==> src/rtl/sopc_mem_arbiter_pkg.sv <==
// rtl/sopc_mem_arbiter_pkg.sv - shared widths and encodings for the SOPC memory arbiter
//
// Purpose: bus widths shared with the core, plus the arbiter state and
// RAM-owner encodings.
// Ports: none (package).
package sopc_mem_arbiter_pkg;

    localparam int INST_ADDR_W = 32;  // instruction address bus
    localparam int INST_W      = 32;  // instruction bus
    localparam int DATA_W      = 32;  // data bus
    localparam int CNT_W       = 4;   // latency and starvation counters (1..15)

    typedef enum logic [1:0] {
        ArbIdle = 2'd0,
        ArbBusy = 2'd1,
        ArbDone = 2'd2
    } arb_state_t;

    typedef enum logic [1:0] {
        OwnNone = 2'd0,
        OwnIf   = 2'd1,
        OwnMem  = 2'd2
    } arb_owner_t;

endpackage

==> src/rtl/sopc_mem_arbiter.sv <==
// rtl/sopc_mem_arbiter.sv - single-port RAM arbiter between fetch and data ports
//
// Purpose: serialises instruction-fetch and data accesses onto one unified
// RAM with a fixed read latency. Data wins ties, except when fetch has lost
// STARVE_MAX consecutive arbitrations. Stall is requested while any
// request is pending.
// Ports:
//   clk, rst         clock; asynchronous active-low reset
//   if_*             fetch port: req/addr in, data/ack out
//   mem_*            data port: req/we/sel/addr/wdata in, rdata/ack out
//   stallreq_o       combinational stall request to the pipeline controller
//   ram_*            RAM side: ce/we/sel/addr/wdata out, rdata in
module sopc_mem_arbiter
    import sopc_mem_arbiter_pkg::*;
#(
    parameter int MEM_LAT    = 2,
    parameter int STARVE_MAX = 4
) (
    input  logic                   clk,
    input  logic                   rst,
    input  logic                   if_req_i,
    input  logic [INST_ADDR_W-1:0] if_addr_i,
    output logic [INST_W-1:0]      if_data_o,
    output logic                   if_ack_o,
    input  logic                   mem_req_i,
    input  logic                   mem_we_i,
    input  logic [3:0]             mem_sel_i,
    input  logic [DATA_W-1:0]      mem_addr_i,
    input  logic [DATA_W-1:0]      mem_wdata_i,
    output logic [DATA_W-1:0]      mem_rdata_o,
    output logic                   mem_ack_o,
    output logic                   stallreq_o,
    output logic                   ram_ce_o,
    output logic                   ram_we_o,
    output logic [3:0]             ram_sel_o,
    output logic [DATA_W-1:0]      ram_addr_o,
    output logic [DATA_W-1:0]      ram_wdata_o,
    input  logic [DATA_W-1:0]      ram_rdata_i
);

    localparam logic [CNT_W-1:0] LAT_INIT   = CNT_W'(MEM_LAT);
    localparam logic [CNT_W-1:0] STARVE_LIM = CNT_W'(STARVE_MAX);
    localparam logic [CNT_W-1:0] CNT_SAT    = '1;

    arb_state_t       state, state_nxt;
    arb_owner_t       owner;
    logic [CNT_W-1:0] lat_cnt;
    logic [CNT_W-1:0] starve_cnt;
    logic             grant_if, grant_mem, last_beat;

    always_ff @(posedge clk or negedge rst) begin
        if (!rst) state <= ArbIdle;
        else      state <= state_nxt;
    end

    always_comb begin
        state_nxt = state;
        grant_if  = 1'b0;
        grant_mem = 1'b0;
        last_beat = 1'b0;
        unique case (state)
            ArbIdle: begin
                // Fetch only overrides data when both are asking and fetch is starved.
                if (mem_req_i && !(if_req_i && starve_cnt == STARVE_LIM)) grant_mem = 1'b1;
                else if (if_req_i)                                        grant_if  = 1'b1;
                if (grant_mem || grant_if) state_nxt = ArbBusy;
            end
            ArbBusy: begin
                if (lat_cnt == CNT_W'(1)) begin
                    last_beat = 1'b1;
                    state_nxt = ArbDone;
                end
            end
            // The dead cycle lets a requester drop its req after the ack
            // before the next arbitration.
            ArbDone: state_nxt = ArbIdle;
            default: state_nxt = ArbIdle;
        endcase
    end

    always_ff @(posedge clk or negedge rst) begin
        if (!rst) begin
            owner       <= OwnNone;
            lat_cnt     <= '0;
            starve_cnt  <= '0;
            ram_ce_o    <= 1'b0;
            ram_we_o    <= 1'b0;
            ram_sel_o   <= 4'h0;
            ram_addr_o  <= '0;
            ram_wdata_o <= '0;
            if_data_o   <= '0;
            if_ack_o    <= 1'b0;
            mem_rdata_o <= '0;
            mem_ack_o   <= 1'b0;
        end else begin
            if_ack_o  <= 1'b0;
            mem_ack_o <= 1'b0;

            if (grant_mem) begin
                owner       <= OwnMem;
                ram_ce_o    <= 1'b1;
                ram_we_o    <= mem_we_i;
                ram_sel_o   <= mem_sel_i;
                ram_addr_o  <= mem_addr_i;
                ram_wdata_o <= mem_wdata_i;
                lat_cnt     <= LAT_INIT;
                // Only a grant that actually beats a waiting fetch counts as a loss.
                if (if_req_i && starve_cnt != CNT_SAT) starve_cnt <= starve_cnt + CNT_W'(1);
            end

            if (grant_if) begin
                owner       <= OwnIf;
                ram_ce_o    <= 1'b1;
                ram_we_o    <= 1'b0;
                ram_sel_o   <= 4'hF;
                ram_addr_o  <= if_addr_i;
                ram_wdata_o <= '0;
                lat_cnt     <= LAT_INIT;
                starve_cnt  <= '0;
            end

            if (state == ArbBusy) lat_cnt <= lat_cnt - CNT_W'(1);

            if (last_beat) begin
                ram_ce_o <= 1'b0;
                if (owner == OwnIf) begin
                    if_data_o <= ram_rdata_i;
                    if_ack_o  <= 1'b1;
                end else if (owner == OwnMem) begin
                    if (!ram_we_o) mem_rdata_o <= ram_rdata_i;
                    mem_ack_o <= 1'b1;
                end
            end

            if (state == ArbDone) owner <= OwnNone;
        end
    end

    assign stallreq_o = (if_req_i & ~if_ack_o) | (mem_req_i & ~mem_ack_o);

endmodule

==> config.mk <==
export PLATFORM = asap7
export DESIGN_NAME = sopc_mem_arbiter
export DESIGN_NICKNAME = d
export VERILOG_FILES = /design/src/rtl/sopc_mem_arbiter_pkg.sv /design/src/rtl/sopc_mem_arbiter.sv
export SDC_FILE = /design/constraint.sdc
export NUM_CORES = 1
export LEC_CHECK = 0
export ABC_AREA = 1
export BUFFER_PORTS_ARGS = -buffer_cell BUFx3_ASAP7_75t_R
export CORE_MARGIN = 0.5
export CORE_UTILIZATION = 40
export CORNER = TC
export DETAILED_ROUTE_END_ITERATION = 12
export PLACE_DENSITY = 0.66
export SYNTH_ARGS = -nofsm -noshare
export SYNTH_HDL_FRONTEND = slang
export SYNTH_SLANG_ARGS = --single-unit
==> constraint.sdc <==
# times in ps, capacitances in fF
create_clock -name clk -period 800 [get_ports clk]
set_clock_uncertainty 20 [all_clocks]
set_input_delay 160 -clock clk [delete_from_list [all_inputs] [get_ports clk]]
set_output_delay 160 -clock clk [all_outputs]
set_load 10 [all_outputs]
=== Word-level counts from Yosys, hierarchy flattened ===
Cells that the tools add are included.

* Bits in registers: 148
* Input bits: 137
* Output and inout port bits: 137
* Logic and storage cells: 83

* Add/sub/neg operators: 2
* Equality and inequality tests: 9
* Multiplexer cells: 37
* Bitwise operators: 7
* Reduce and logical (&&, ||, !) cells: 15

{| class="wikitable"
|+ Operators with widths
! cell !! count
|-
| $mux W32 || 4
|-
| $mux W4 || 8
|-
| $mux W1 || 19
|-
| $mux W2 || 5
|-
| $reduce_bool A3 Y1 || 3
|-
| $reduce_and A2 Y1 || 3
|-
| $add A4 B1 Y4 const B || 1
|-
| $eq A2 B1 Y1 const B || 2
|-
| $eq A2 B2 Y1 const B || 2
|-
| $eq A4 B1 Y1 const B || 1
|-
| $eq A4 B3 Y1 const B || 1
|-
| $ne A2 B2 Y1 const B || 2
|-
| $ne A4 B4 Y1 const B || 1
|-
| $not A1 Y1 || 4
|-
| $pmux W2 S2 || 1
|-
| $reduce_and A4 Y1 || 1
|-
| $reduce_bool A2 Y1 || 2
|-
| $sub A4 B1 Y4 const B || 1
|-
| $logic_and A1 B1 Y1 || 3
|-
| $and A1 B1 Y1 || 2
|-
| $logic_not A2 Y1 || 1
|-
| $logic_not A1 Y1 || 1
|-
| $logic_or A1 B1 Y1 || 1
|-
| $or A1 B1 Y1 || 1
|}

=== Depth between registers and ports, before layout ===
Gate-level depths: netlist of the first run.

* Depth after elaboration: 10
* Depth in mapped cells: 8

=== Worst setup path after synthesis of the first run ===
Ideal clock, no wire load.

* Path kind: input port to output port
* Start point: in mem_req_i
* End point: out stallreq_o
* Arrival time: 218.5 ps
* Data required time: 620.0 ps
* Slack: 401.5 ps
* Cell stages on the path: 1
* Path through: AO22x1

* Cells in the longest elaborated chain, start to end: 2

{| class="wikitable"
|+ Ends and longest elaborated chain
! what !! line !! source
|-
| start, declared || sopc_mem_arbiter.sv:25 || <nowiki>input logic mem_req_i,</nowiki>
|-
| $and A1 B1 Y1 || sopc_mem_arbiter.sv:139 || <nowiki>assign stallreq_o = (if_req_i & ~if_ack_o) | (mem_req_i & ~mem_ack_o);</nowiki>
|-
| $or A1 B1 Y1 || sopc_mem_arbiter.sv:139 ||
|-
| end, declared || sopc_mem_arbiter.sv:32 || <nowiki>output logic stallreq_o,</nowiki>
|}

Every way passes these cells.

=== Worst setup path in the final report of the first run ===
* Start point: reg ram_we_o
* End point: out ram_we_o

{| class="wikitable"
|+ RTL lines
! what !! line !! source
|-
| start, declared || sopc_mem_arbiter.sv:34 || <nowiki>output logic ram_we_o,</nowiki>
|-
| start signal, assigned || sopc_mem_arbiter.sv:102 || <nowiki>ram_we_o <= mem_we_i;</nowiki>
|}

No word-level cell between the ends.

==> flow_metrics.py, run 1 <==
metrics = {
    "timing": {
        "setup-tns-final_ps": 0,
        "timing.final.crit_share_pct": 67.0,
        "fmaxAchievable_ghz": 1.86,
        "rsz_0062_raised_after_global_routing": "false",
        "max-slew-margin-rel_pct": 4.34,
        "max_slew.worst_pin.slew_ps": 306,
        "timing.final.hold_violations": 0,
        "setup-violations-final": 0,
        "final.min_clock_period_ps": 536,
        "finalMaxSlewViolations": 0,
    },
    "grt": {
        "grt_start_max_net_pins": 102,
        "vias_in_the_first_global_route": 7783,
        "grt_pass1_wl_mm": 3.79,
        "groute.usage.overall_pct": 9.30,
        "globalRoute.totalOverflow": 0,
    },
    "placement": {
        "placement.cell_area_um2": 144,
        "globalplace.congestion": 0.535,
        "dp_hpwl_mm": 1.68,
        "io_buffers": 273,
    },
    "run": {
        "cap_violations": 0,
    },
    "worst_setup_path": {
        "critPathMaxFanout": 34,
        "timing_worst_setup_path_type": "flip-flop to output pin",
        "setup.worst_path.end_class": "output pin",
        "critPathLaunchType": "flip-flop",
        "worst_path_largest_cell_delay_ps": 73,
        "critical_path_required_ps": 620,
        "slowest_stage": "BUFx3",
        "worstPathArrival_ps": 356,
        "r2r_cells": 8,
        "critical-path-top-cell-by-count": "BUFx3",
        "crit_path_cell_trace": "BUFx3 -> INVx2 -> BUFx3 -> BUFx3",
    },
    "cts": {
        "buffers_inserted_during_post_cts_setup_optimization": 0,
        "cts.repair.resized": 0,
        "clk_transition_reported_paths_ps": 18,
        "cts_buffer_depth": 2,
        "cts_hold_buffers": 0,
        "tritoncts_clock_tree": "done",
        "cts.root.buffer_cell": "BUFx4",
        "h-tree-depth": 4,
        "clock-sinks": 148,
        "cts_made_buffers": 17,
        "clock_latency_ps": 83,
    },
    "pwr": {
        "vdd_drop_max_v": 0.00324,
        "power.leakage_nw": 106,
        "power.density_cell_area_nw_per_um2": 10500,
        "power.internal_mw": 0.766,
        "pwr-share-comb_pct": 59.2,
        "total_power_mw": 1.57,
        "share_seq_of_total_power_pct": 27.9,
        "netSwitchingFraction_pct": 51.1,
        "total_switching_power_mw": 0.800,
        "relative_contribution_of_the_clock_network_to_total_power_pct": 12.9,
    },
    "worst_hold_path": {
        "hold_path_cells": 1,
        "min_path_type": "flip-flop to flip-flop",
    },
    "yosys": {
        "yosys.cell_types.count": 25,
        "ys.warnings.count": 1,
        "yosys.area_share.adder_pct": 0,
        "synth_simple_gate_area_share_pct": 20.1,
        "synth_async_sr_flop_share_pct": 100,
        "post_synth_xor_area_fraction_pct": 0.425,
        "synth.cell_area_um2": 113,
        "post_synth.cell_area_avg_um2": 0.142,
        "synthCells": 799,
        "synth-compound-area-share_pct": 19.1,
        "synth-main-ff-cell": "DFFASRHQNx1",
        "postSynthRegisterBits": 148,
        "sequential_share_of_the_synthesized_area_pct": 49.6,
        "synth_comb_area_leader": "simple AND/OR/NAND/NOR gates",
    },
    "drt": {
        "vias": 8066,
        "route.detailed.wl_per_inst_um": 1.76,
        "final_antenna_net_count": 0,
        "detailed_routing_iteration_count_for_the_pre_antenna_repair_pass": 3,
        "postRouteWirelength_mm": 2.36,
        "dr.first_iter.drc_count": 182,
        "drt_drc_violations_left": 0,
        "vias_per_cell": 6.01,
    },
    "cells_and_area": {
        "layout.cells.most_common_list": "BUFx3, INVx1, DFFASRHQNx1, TIEHIx1, NAND2x1",
        "num-nets-final": 1342,
        "final_cell_area_um2": 150,
        "final-seq-area_um2": 56.1,
        "fillerInstances": 1569,
        "layout.cells.most_common": "BUFx3",
        "post_route_cells_drive_above_1_share_pct": 30.0,
        "multi_input_area_um2": 44.8,
        "area_delta_synth_final_pct": 32.3,
        "insertedDiodeCount": 0,
    },
    "floorplan": {
        "initial_utilization_pct": 40.4,
        "die-area_um2": 317,
        "number_of_placement_rows": 62,
        "design.core.area_um2": 280,
        "die-height_um": 17.8,
        "top_level_ports": 274,
        "die-width_um": 17.8,
    },
    "run_status": {
        "outcome": "complete, no violations",
    },
}
## worst paths after layout
check,startpoint,endpoint,slack (ps)
max in group asynchronous,rst,mem_rdata_o[31],534
hold reg to reg,if_data_o[7],if_data_o[7],35
setup / recovery,ram_we_o,ram_we_o,264
min in group asynchronous,rst,ram_addr_o[10],72
hold / removal,if_data_o[7],if_data_o[7],35
setup reg to reg,starve_cnt[2],ram_sel_o[3],342
## per-stage QoR
stage | hold slack [ps] | util [%] | std cells | worst slack, ps
floorplan | 34.8 | - | 946 | 402
global placement | 36.0 | 51.4 | 1310 | 244
detailed placement | 36.5 | 51.4 | 1310 | 238
CTS | 36.0 | 53.4 | 1342 | 253
global route | 37.8 | 53.4 | 1342 | 245
finish | 35.4 | 53.4 | 1342 | 264
## final cells by class
class | instances | share of cell area, %
clock inverter | 12 | 1.06
multi-input combinational | 418 | 29.9
tie | 148 | 4.33
tap | 124 | 2.42
clock buffer | 20 | 2.55
inverter | 191 | 5.63
timing repair buffer | 281 | 16.6
sequential | 148 | 37.5
## Yosys cell counts (2+ instances only)
cell type | number | share of area (%)
BUFx3 | 10 | 0.77
NAND2x2 | 2 | 0.26
AND2x2 | 39 | 3.0
NOR2x1 | 8 | 0.62
OAI21x1 | 101 | 10
AO21x1 | 9 | 0.70
INVx2 | 2 | 0.10
AOI21x1 | 70 | 7.2
NAND2x1 | 139 | 11
DFFASRHQNx1 | 148 | 50
AO22x1 | 2 | 0.23
BUFx4f | 4 | 0.41
XOR2x2 | 2 | 0.28
BUFx6f | 6 | 0.77
AND3x1 | 4 | 0.31
BUFx2 | 21 | 1.4
OA21x2 | 4 | 0.36
INVx1 | 188 | 7.3
NAND3x1 | 34 | 4.8
## power groups by stage
stage / registers, mW / clock network, mW / logic, mW
floorplan: 0.435 / 0 / 0.728
global placement: 0.441 / 0 / 0.925
detailed placement: 0.442 / 0 / 0.929
CTS: 0.438 / 0.205 / 0.931
global route: 0.443 / 0.213 / 0.958
finish: 0.437 / 0.202 / 0.927
## registers in the layout (all words and copies together), names as in the netlist
register and flops:
state 2, ram_sel_o 4, owner 2, mem_rdata_o 32
if_data_o 32, starve_cnt 4, mem_ack_o 1, if_ack_o 1
ram_ce_o 1, ram_wdata_o 32, ram_addr_o 32, lat_cnt 4
ram_we_o 1
## routing by layer
layer / wire, um / GRT usage (%) / share of wire (%)
M5: 176 / 4.30 / 7.5
M2: 843 / 19.9 / 36
M6: 0 / 0 / 0
M3: 1150 / 18.6 / 49
M7: 0 / 0 / 0
M4: 185 / 3.02 / 7.8
## worst max-delay path, delay by kind of cell (launching register included)
kind     cells  cell delay (ps)
flops        1               56
buf+inv      4              211
## cells by family after synthesis
group	Yosys count
AO/OA/AOI/OAI	187
flip-flops	148
AND/OR/NAND/NOR	228
other	1
XOR/XNOR	3
buffers and inverters	232
Power figures use the tool's default switching activity.
==> inputs of run 2 (changes only) <==
==> constraint.sdc (replaced) <==
# times in ps, capacitances in fF
create_clock -name clk -period 560 [get_ports clk]
set_clock_uncertainty 20 [all_clocks]
set_input_delay 112 -clock clk [delete_from_list [all_inputs] [get_ports clk]]
set_output_delay 112 -clock clk [all_outputs]
set_load 10 [all_outputs]
==> run 2 against run 1 <==
Compared with the run above: setup slack lost 89 ps; clock power is 40% higher; final area down 0.16%; core utilization is 0.083 points lower; via count hardly changed; power is 42% higher; count of clock-buffer cells in the layout grew 2; sequential power up 43%; sequential cell count unchanged; register-to-register slack got worse by 170 ps; non-clock buffer count is 2 higher; first-iteration DRC count decreased by 24%; highest routed layer unchanged.
==> flow_metrics.py, run 2 (synthesis gave the netlist of run 1 again) <==
metrics = {
    "drt": {
        "wirelength_m2_um": 869,
        "final_antenna_net_count": 0,
        "detailed_routing_iteration_count_for_the_pre_antenna_repair_pass": 4,
        "route.detailed.wl_per_inst_um": 1.76,
        "drt_drc_violations_left": 0,
        "dr.first_iter.drc_count": 139,
        "vias_per_cell": 6.00,
        "routed-wl-m3_mm": 1.15,
        "m4RoutedLength_um": 173,
        "vias": 8062,
        "postRouteWirelength_mm": 2.37,
    },
    "cells_and_area": {
        "layout.cells.most_common": "BUFx3",
        "insertedDiodeCount": 0,
        "post_route_cells_drive_above_1_share_pct": 30.2,
        "fillerInstances": 1588,
        "final_core_util_pct": 53.3,
        "area_delta_synth_final_pct": 32.1,
        "num-nets-final": 1344,
        "layout.cells.most_common_list": "BUFx3, INVx1, DFFASRHQNx1, TIEHIx1, NAND2x1",
    },
    "worst_setup_path": {
        "r2r_setup_slack_ps": 175,
        "setup.worst_path.end_class": "flip-flop",
        "critical_path_required_ps": 604,
        "timing.rr.end": "if_data_o[27]",
        "critPathMaxFanout": 29,
        "critPathLaunchType": "flip-flop",
        "timing_worst_setup_path_type": "flip-flop to flip-flop",
        "worst_r2r_startpoint": "lat_cnt[0]",
        "worstPathArrival_ps": 429,
        "r2r_cells": 7,
    },
    "pwr": {
        "total_switching_power_mw": 1.13,
        "share_seq_of_total_power_pct": 28.0,
        "power.internal_mw": 1.09,
        "relative_contribution_of_the_clock_network_to_total_power_pct": 12.7,
        "power.density_cell_area_nw_per_um2": 14900,
        "vdd_drop_max_v": 0.00494,
        "netSwitchingFraction_pct": 50.9,
        "pwr-share-comb_pct": 59.3,
        "power.leakage_nw": 107,
    },
    "grt": {
        "vias_in_the_first_global_route": 7811,
        "grt_start_max_net_pins": 102,
        "globalRoute.totalOverflow": 0,
        "groute.usage.overall_pct": 9.33,
        "grt_pass1_wl_mm": 3.80,
    },
    "floorplan": {
        "die-height_um": 17.8,
        "die-area_um2": 317,
        "top_level_ports": 274,
        "design.core.area_um2": 280,
        "die-width_um": 17.8,
        "initial_utilization_pct": 40.4,
        "number_of_placement_rows": 62,
    },
    "worst_hold_path": {
        "timing.hold.worst_endpoint": "ram_wdata_o[24]",
        "holdCritStartpoint": "mem_wdata_i[24]",
        "min_path_type": "input port to flip-flop",
        "hold_path_cells": 3,
    },
    "timing": {
        "fin_worst_hold_slack_ps": 21.1,
        "finalMaxSlewViolations": 0,
        "timing.final.hold_violations": 0,
        "setup-violations-final": 0,
        "fmaxAchievable_ghz": 2.60,
        "setup-tns-final_ps": 0,
        "max-slew-margin-rel_pct": 22.2,
        "timing.final.crit_share_pct": 68.7,
        "rsz_0062_raised_after_global_routing": "false",
        "max_slew.worst_pin.slew_ps": 249,
        "final.min_clock_period_ps": 385,
    },
    "cts": {
        "cts.repair.resized": 0,
        "cts_hold_buffers": 0,
        "h-tree-depth": 4,
        "buffers_inserted_during_post_cts_setup_optimization": 0,
        "cts.root.buffer_cell": "BUFx4",
        "cts_buffer_depth": 2,
        "cts_made_buffers": 17,
        "clock_latency_ps": 86,
        "tritoncts_clock_tree": "done",
        "clock-sinks": 148,
        "clk_transition_reported_paths_ps": 18,
    },
    "placement": {
        "dp_hpwl_mm": 1.73,
        "globalplace.congestion": 0.551,
        "io_buffers": 273,
    },
    "run_status": {
        "outcome": "complete, no violations",
    },
    "run": {
        "cap_violations": 0,
    },
}
run 2: cell count changes in the layout (fill, tap and decap cells not counted), sizes merged:
cell     previous run  this run
BUF               301       305
CKINVDC             2         0
run 2: per-stage QoR:
stage / cells / area (um^2) / setup WS, ps / power, mW
2_1_floorplan: 946 / 120 / 247 / 1.66
3_3_place_gp: 1312 / 144 / 130 / 1.95
3_5_place_dp: 1312 / 144 / 125 / 1.96
4_1_cts: 1344 / 149 / 177 / 2.24
5_1_grt: 1344 / 149 / 160 / 2.30
6_report: 1344 / 149 / 175 / 2.23
run 2: layout make-up:
type / instances / area [um^2] / area share [%]
sequential: 148 / 56.1 / 37.6
multi-input combinational: 418 / 44.8 / 30.0
timing repair buffer: 283 / 25.1 / 16.8
inverter: 191 / 8.43 / 5.64
tie: 148 / 6.47 / 4.33
clock buffer: 22 / 3.99 / 2.67
tap: 124 / 3.62 / 2.42
clock inverter: 10 / 0.889 / 0.596
run 2: worst max-delay path by stage:
stage	to	cells past startpoint	slack, ps	from
after global placement	ram_sel_o[2]	7	130	if_req_i
after global routing	ram_sel_o[0]	8	160	starve_cnt[2]
after floorplan	ram_we_o	3	247	ram_we_o
final	if_data_o[27]	7	175	lat_cnt[0]
after CTS	if_data_o[27]	7	177	lat_cnt[0]
after detailed placement	ram_sel_o[3]	7	125	if_req_i
run 2: power by group through the flow:
| stage | clock network [mW] | logic, mW | registers [mW] |
|---|---|---|---|
| floorplan | 0 | 1.04 | 0.622 |
| global placement | 0 | 1.32 | 0.631 |
| detailed placement | 0 | 1.33 | 0.632 |
| CTS | 0.287 | 1.33 | 0.625 |
| global route | 0.297 | 1.37 | 0.632 |
| finish | 0.282 | 1.32 | 0.624 |
run 2: worst max-delay path, stage by stage (launching register included):
cell and delay [ps]:
DFFASRHQNx1 77, INVx1 27, NAND2x1 17, NOR2x1 23, AND3x1 95, BUFx6f 55, NAND2x1 20, OAI21x1 11
run 2: per-layer routing:
| metal | global-route usage (%) | vias to the layer above | share of wire (%) |
|---|---|---|---|
| M1 | - | 3072 | - |
| M2 | 20.4 | 4297 | 37 |
| M3 | 18.3 | 465 | 49 |
| M4 | 2.87 | 228 | 7.3 |
| M5 | 4.59 | 0 | 7.3 |
| M6 | 0 | 0 | 0 |
| M7 | 0 | - | 0 |
==> inputs of run 3 (changes only) <==
==> constraint.sdc (replaced) <==
# times in ps, capacitances in fF
create_clock -name clk -period 370 [get_ports clk]
set_clock_uncertainty 20 [all_clocks]
set_input_delay 74 -clock clk [delete_from_list [all_inputs] [get_ports clk]]
set_output_delay 74 -clock clk [all_outputs]
set_load 10 [all_outputs]
==> run 3 against run 2 <==
Compared with the run above: count of clock-buffer cells in the layout rose by 1; die area stayed put; sequential power up 51%; wire length is 4.5% higher; power increased by 57%; sequential cell count stayed put; final area up 9.4%; setup slack lost 130 ps; highest routed layer unchanged.
==> flow_metrics.py, run 3 (synthesis gave the netlist of run 1 again) <==
metrics = {
    "timing": {
        "setup-tns-final_ps": 0,
        "timing.final.crit_share_pct": 88.5,
        "timing.final.hold_violations": 0,
        "max_slew.worst_pin.slew_ps": 181,
        "finalMaxSlewViolations": 0,
        "setup-violations-final": 0,
        "fmaxAchievable_ghz": 3.05,
        "max-slew-margin-rel_pct": 43.5,
        "rsz_0062_raised_after_global_routing": "false",
        "final.min_clock_period_ps": 327,
        "fin_worst_hold_slack_ps": 6.21,
    },
    "cells_and_area": {
        "final_core_util_pct": 58.3,
        "insertedDiodeCount": 0,
        "layout.cells.most_common_list": "BUFx3, INVx1, BUFx2",
        "final_cells": 1525,
        "layout.cells.most_common": "BUFx3",
        "post_route_cells_drive_above_1_share_pct": 39.2,
        "area_delta_synth_final_pct": 44.5,
        "num-nets-final": 1525,
    },
    "cts": {
        "clk_transition_reported_paths_ps": 17,
        "buffers_inserted_during_post_cts_setup_optimization": 0,
        "clock_latency_ps": 85,
        "cts_hold_buffers": 160,
        "cts.root.buffer_cell": "BUFx4",
        "cts.repair.resized": 0,
        "clock-sinks": 148,
        "cts_buffer_depth": 2,
        "h-tree-depth": 4,
        "tritoncts_clock_tree": "done",
        "cts_made_buffers": 17,
    },
    "pwr": {
        "pwr-share-comb_pct": 60.3,
        "share_seq_of_total_power_pct": 27.0,
        "power.density_cell_area_nw_per_um2": 21400,
        "vdd_drop_max_v": 0.00826,
        "power.leakage_nw": 122,
        "netSwitchingFraction_pct": 50.0,
        "relative_contribution_of_the_clock_network_to_total_power_pct": 12.7,
        "total_switching_power_mw": 1.75,
        "power.internal_mw": 1.75,
    },
    "worst_setup_path": {
        "worstPathArrival_ps": 372,
        "setup.worst_path.end_class": "flip-flop",
        "critical_path_required_ps": 415,
        "timing_worst_setup_path_type": "flip-flop to flip-flop",
        "critPathLaunchType": "flip-flop",
        "critPathMaxFanout": 26,
    },
    "floorplan": {
        "die-height_um": 17.8,
        "top_level_ports": 274,
        "number_of_placement_rows": 62,
        "die-width_um": 17.8,
        "design.core.area_um2": 280,
        "initial_utilization_pct": 40.4,
        "die-area_um2": 317,
    },
    "drt": {
        "route.detailed.wl_per_inst_um": 1.62,
        "topRoutingLayerUsed": "M5",
        "m4RoutedLength_um": 177,
        "vias": 8862,
        "wirelength_m2_um": 849,
        "detailed_routing_iteration_count_for_the_pre_antenna_repair_pass": 4,
        "routed-wl-m3_mm": 1.31,
        "final_antenna_net_count": 0,
        "vias_per_cell": 5.81,
        "drt_drc_violations_left": 0,
        "dr.first_iter.drc_count": 84,
        "postRouteWirelength_mm": 2.48,
    },
    "placement": {
        "dp_hpwl_mm": 1.77,
        "globalplace.congestion": 0.546,
        "io_buffers": 273,
        "place_inst": 1321,
    },
    "grt": {
        "grt_pass1_wl_mm": 4.05,
        "globalRoute.totalOverflow": 0,
        "vias_in_the_first_global_route": 8788,
        "groute.usage.overall_pct": 9.80,
        "grt_start_max_net_pins": 76,
    },
    "run": {
        "cap_violations": 0,
    },
    "run_status": {
        "outcome": "complete, no violations",
    },
    "worst_hold_path": {
        "min_path_type": "input port to flip-flop",
    },
}
## run 3: metrics by stage
stage,setup slack [ps],area [um^2],power [mW]
after global routing,33.4,163,3.60
after detailed placement,43.8,146,2.98
after CTS,49.1,163,3.51
after floorplan,88.5,120,2.51
final,42.5,163,3.49
after global placement,46.4,146,2.97
## run 3: final cells by class
type,instances,area [um^2]
tap,124,3.62
multi-input combinational,418,44.8
sequential,148,56.1
clock buffer,23,4.30
inverter,191,8.43
fill,1521,117
tie,148,6.47
clock inverter,9,0.816
timing repair buffer,464,38.9
## run 3: worst max-delay path, cell delays in order, from the launching register on
cell	delay [ps]
DFFASRHQNx1	81
NAND2x1	27
OAI21x1	22
NAND2x2	25
BUFx3	54
AOI21x1	22
AOI21x1	16
BUFx2	20
## run 3: worst paths after layout
check                           startpoint         endpoint  slack (ps)  cells past startpoint
setup reg to reg             starve_cnt[0]    ram_addr_o[0]          43                      7
setup / recovery             starve_cnt[0]    ram_addr_o[0]          43                      7
min in group asynchronous              rst   ram_addr_o[18]           9                      3
hold reg to reg               if_data_o[7]     if_data_o[7]          36                      1
hold / removal             ram_rdata_i[21]    if_data_o[21]           6                      4
max in group asynchronous              rst  mem_rdata_o[16]         206                      4
## run 3: power groups by stage
| stage | registers, mW | logic (mW) | clock network [mW] |
|---|---|---|---|
| 3_5_place_dp | 0.957 | 2.02 | 0 |
| 5_1_grt | 0.958 | 2.18 | 0.464 |
| 4_1_cts | 0.946 | 2.11 | 0.450 |
| 3_3_place_gp | 0.955 | 2.01 | 0 |
| 6_report | 0.944 | 2.11 | 0.443 |
| 2_1_floorplan | 0.941 | 1.57 | 0 |
## run 3: per-layer routing
layer	GRT usage, %	vias to the layer above
M3	20.8	495
M2	20.3	4727
M7	0	-
M1	-	3434
M5	3.82	0
M4	3.07	206
M6	0	0
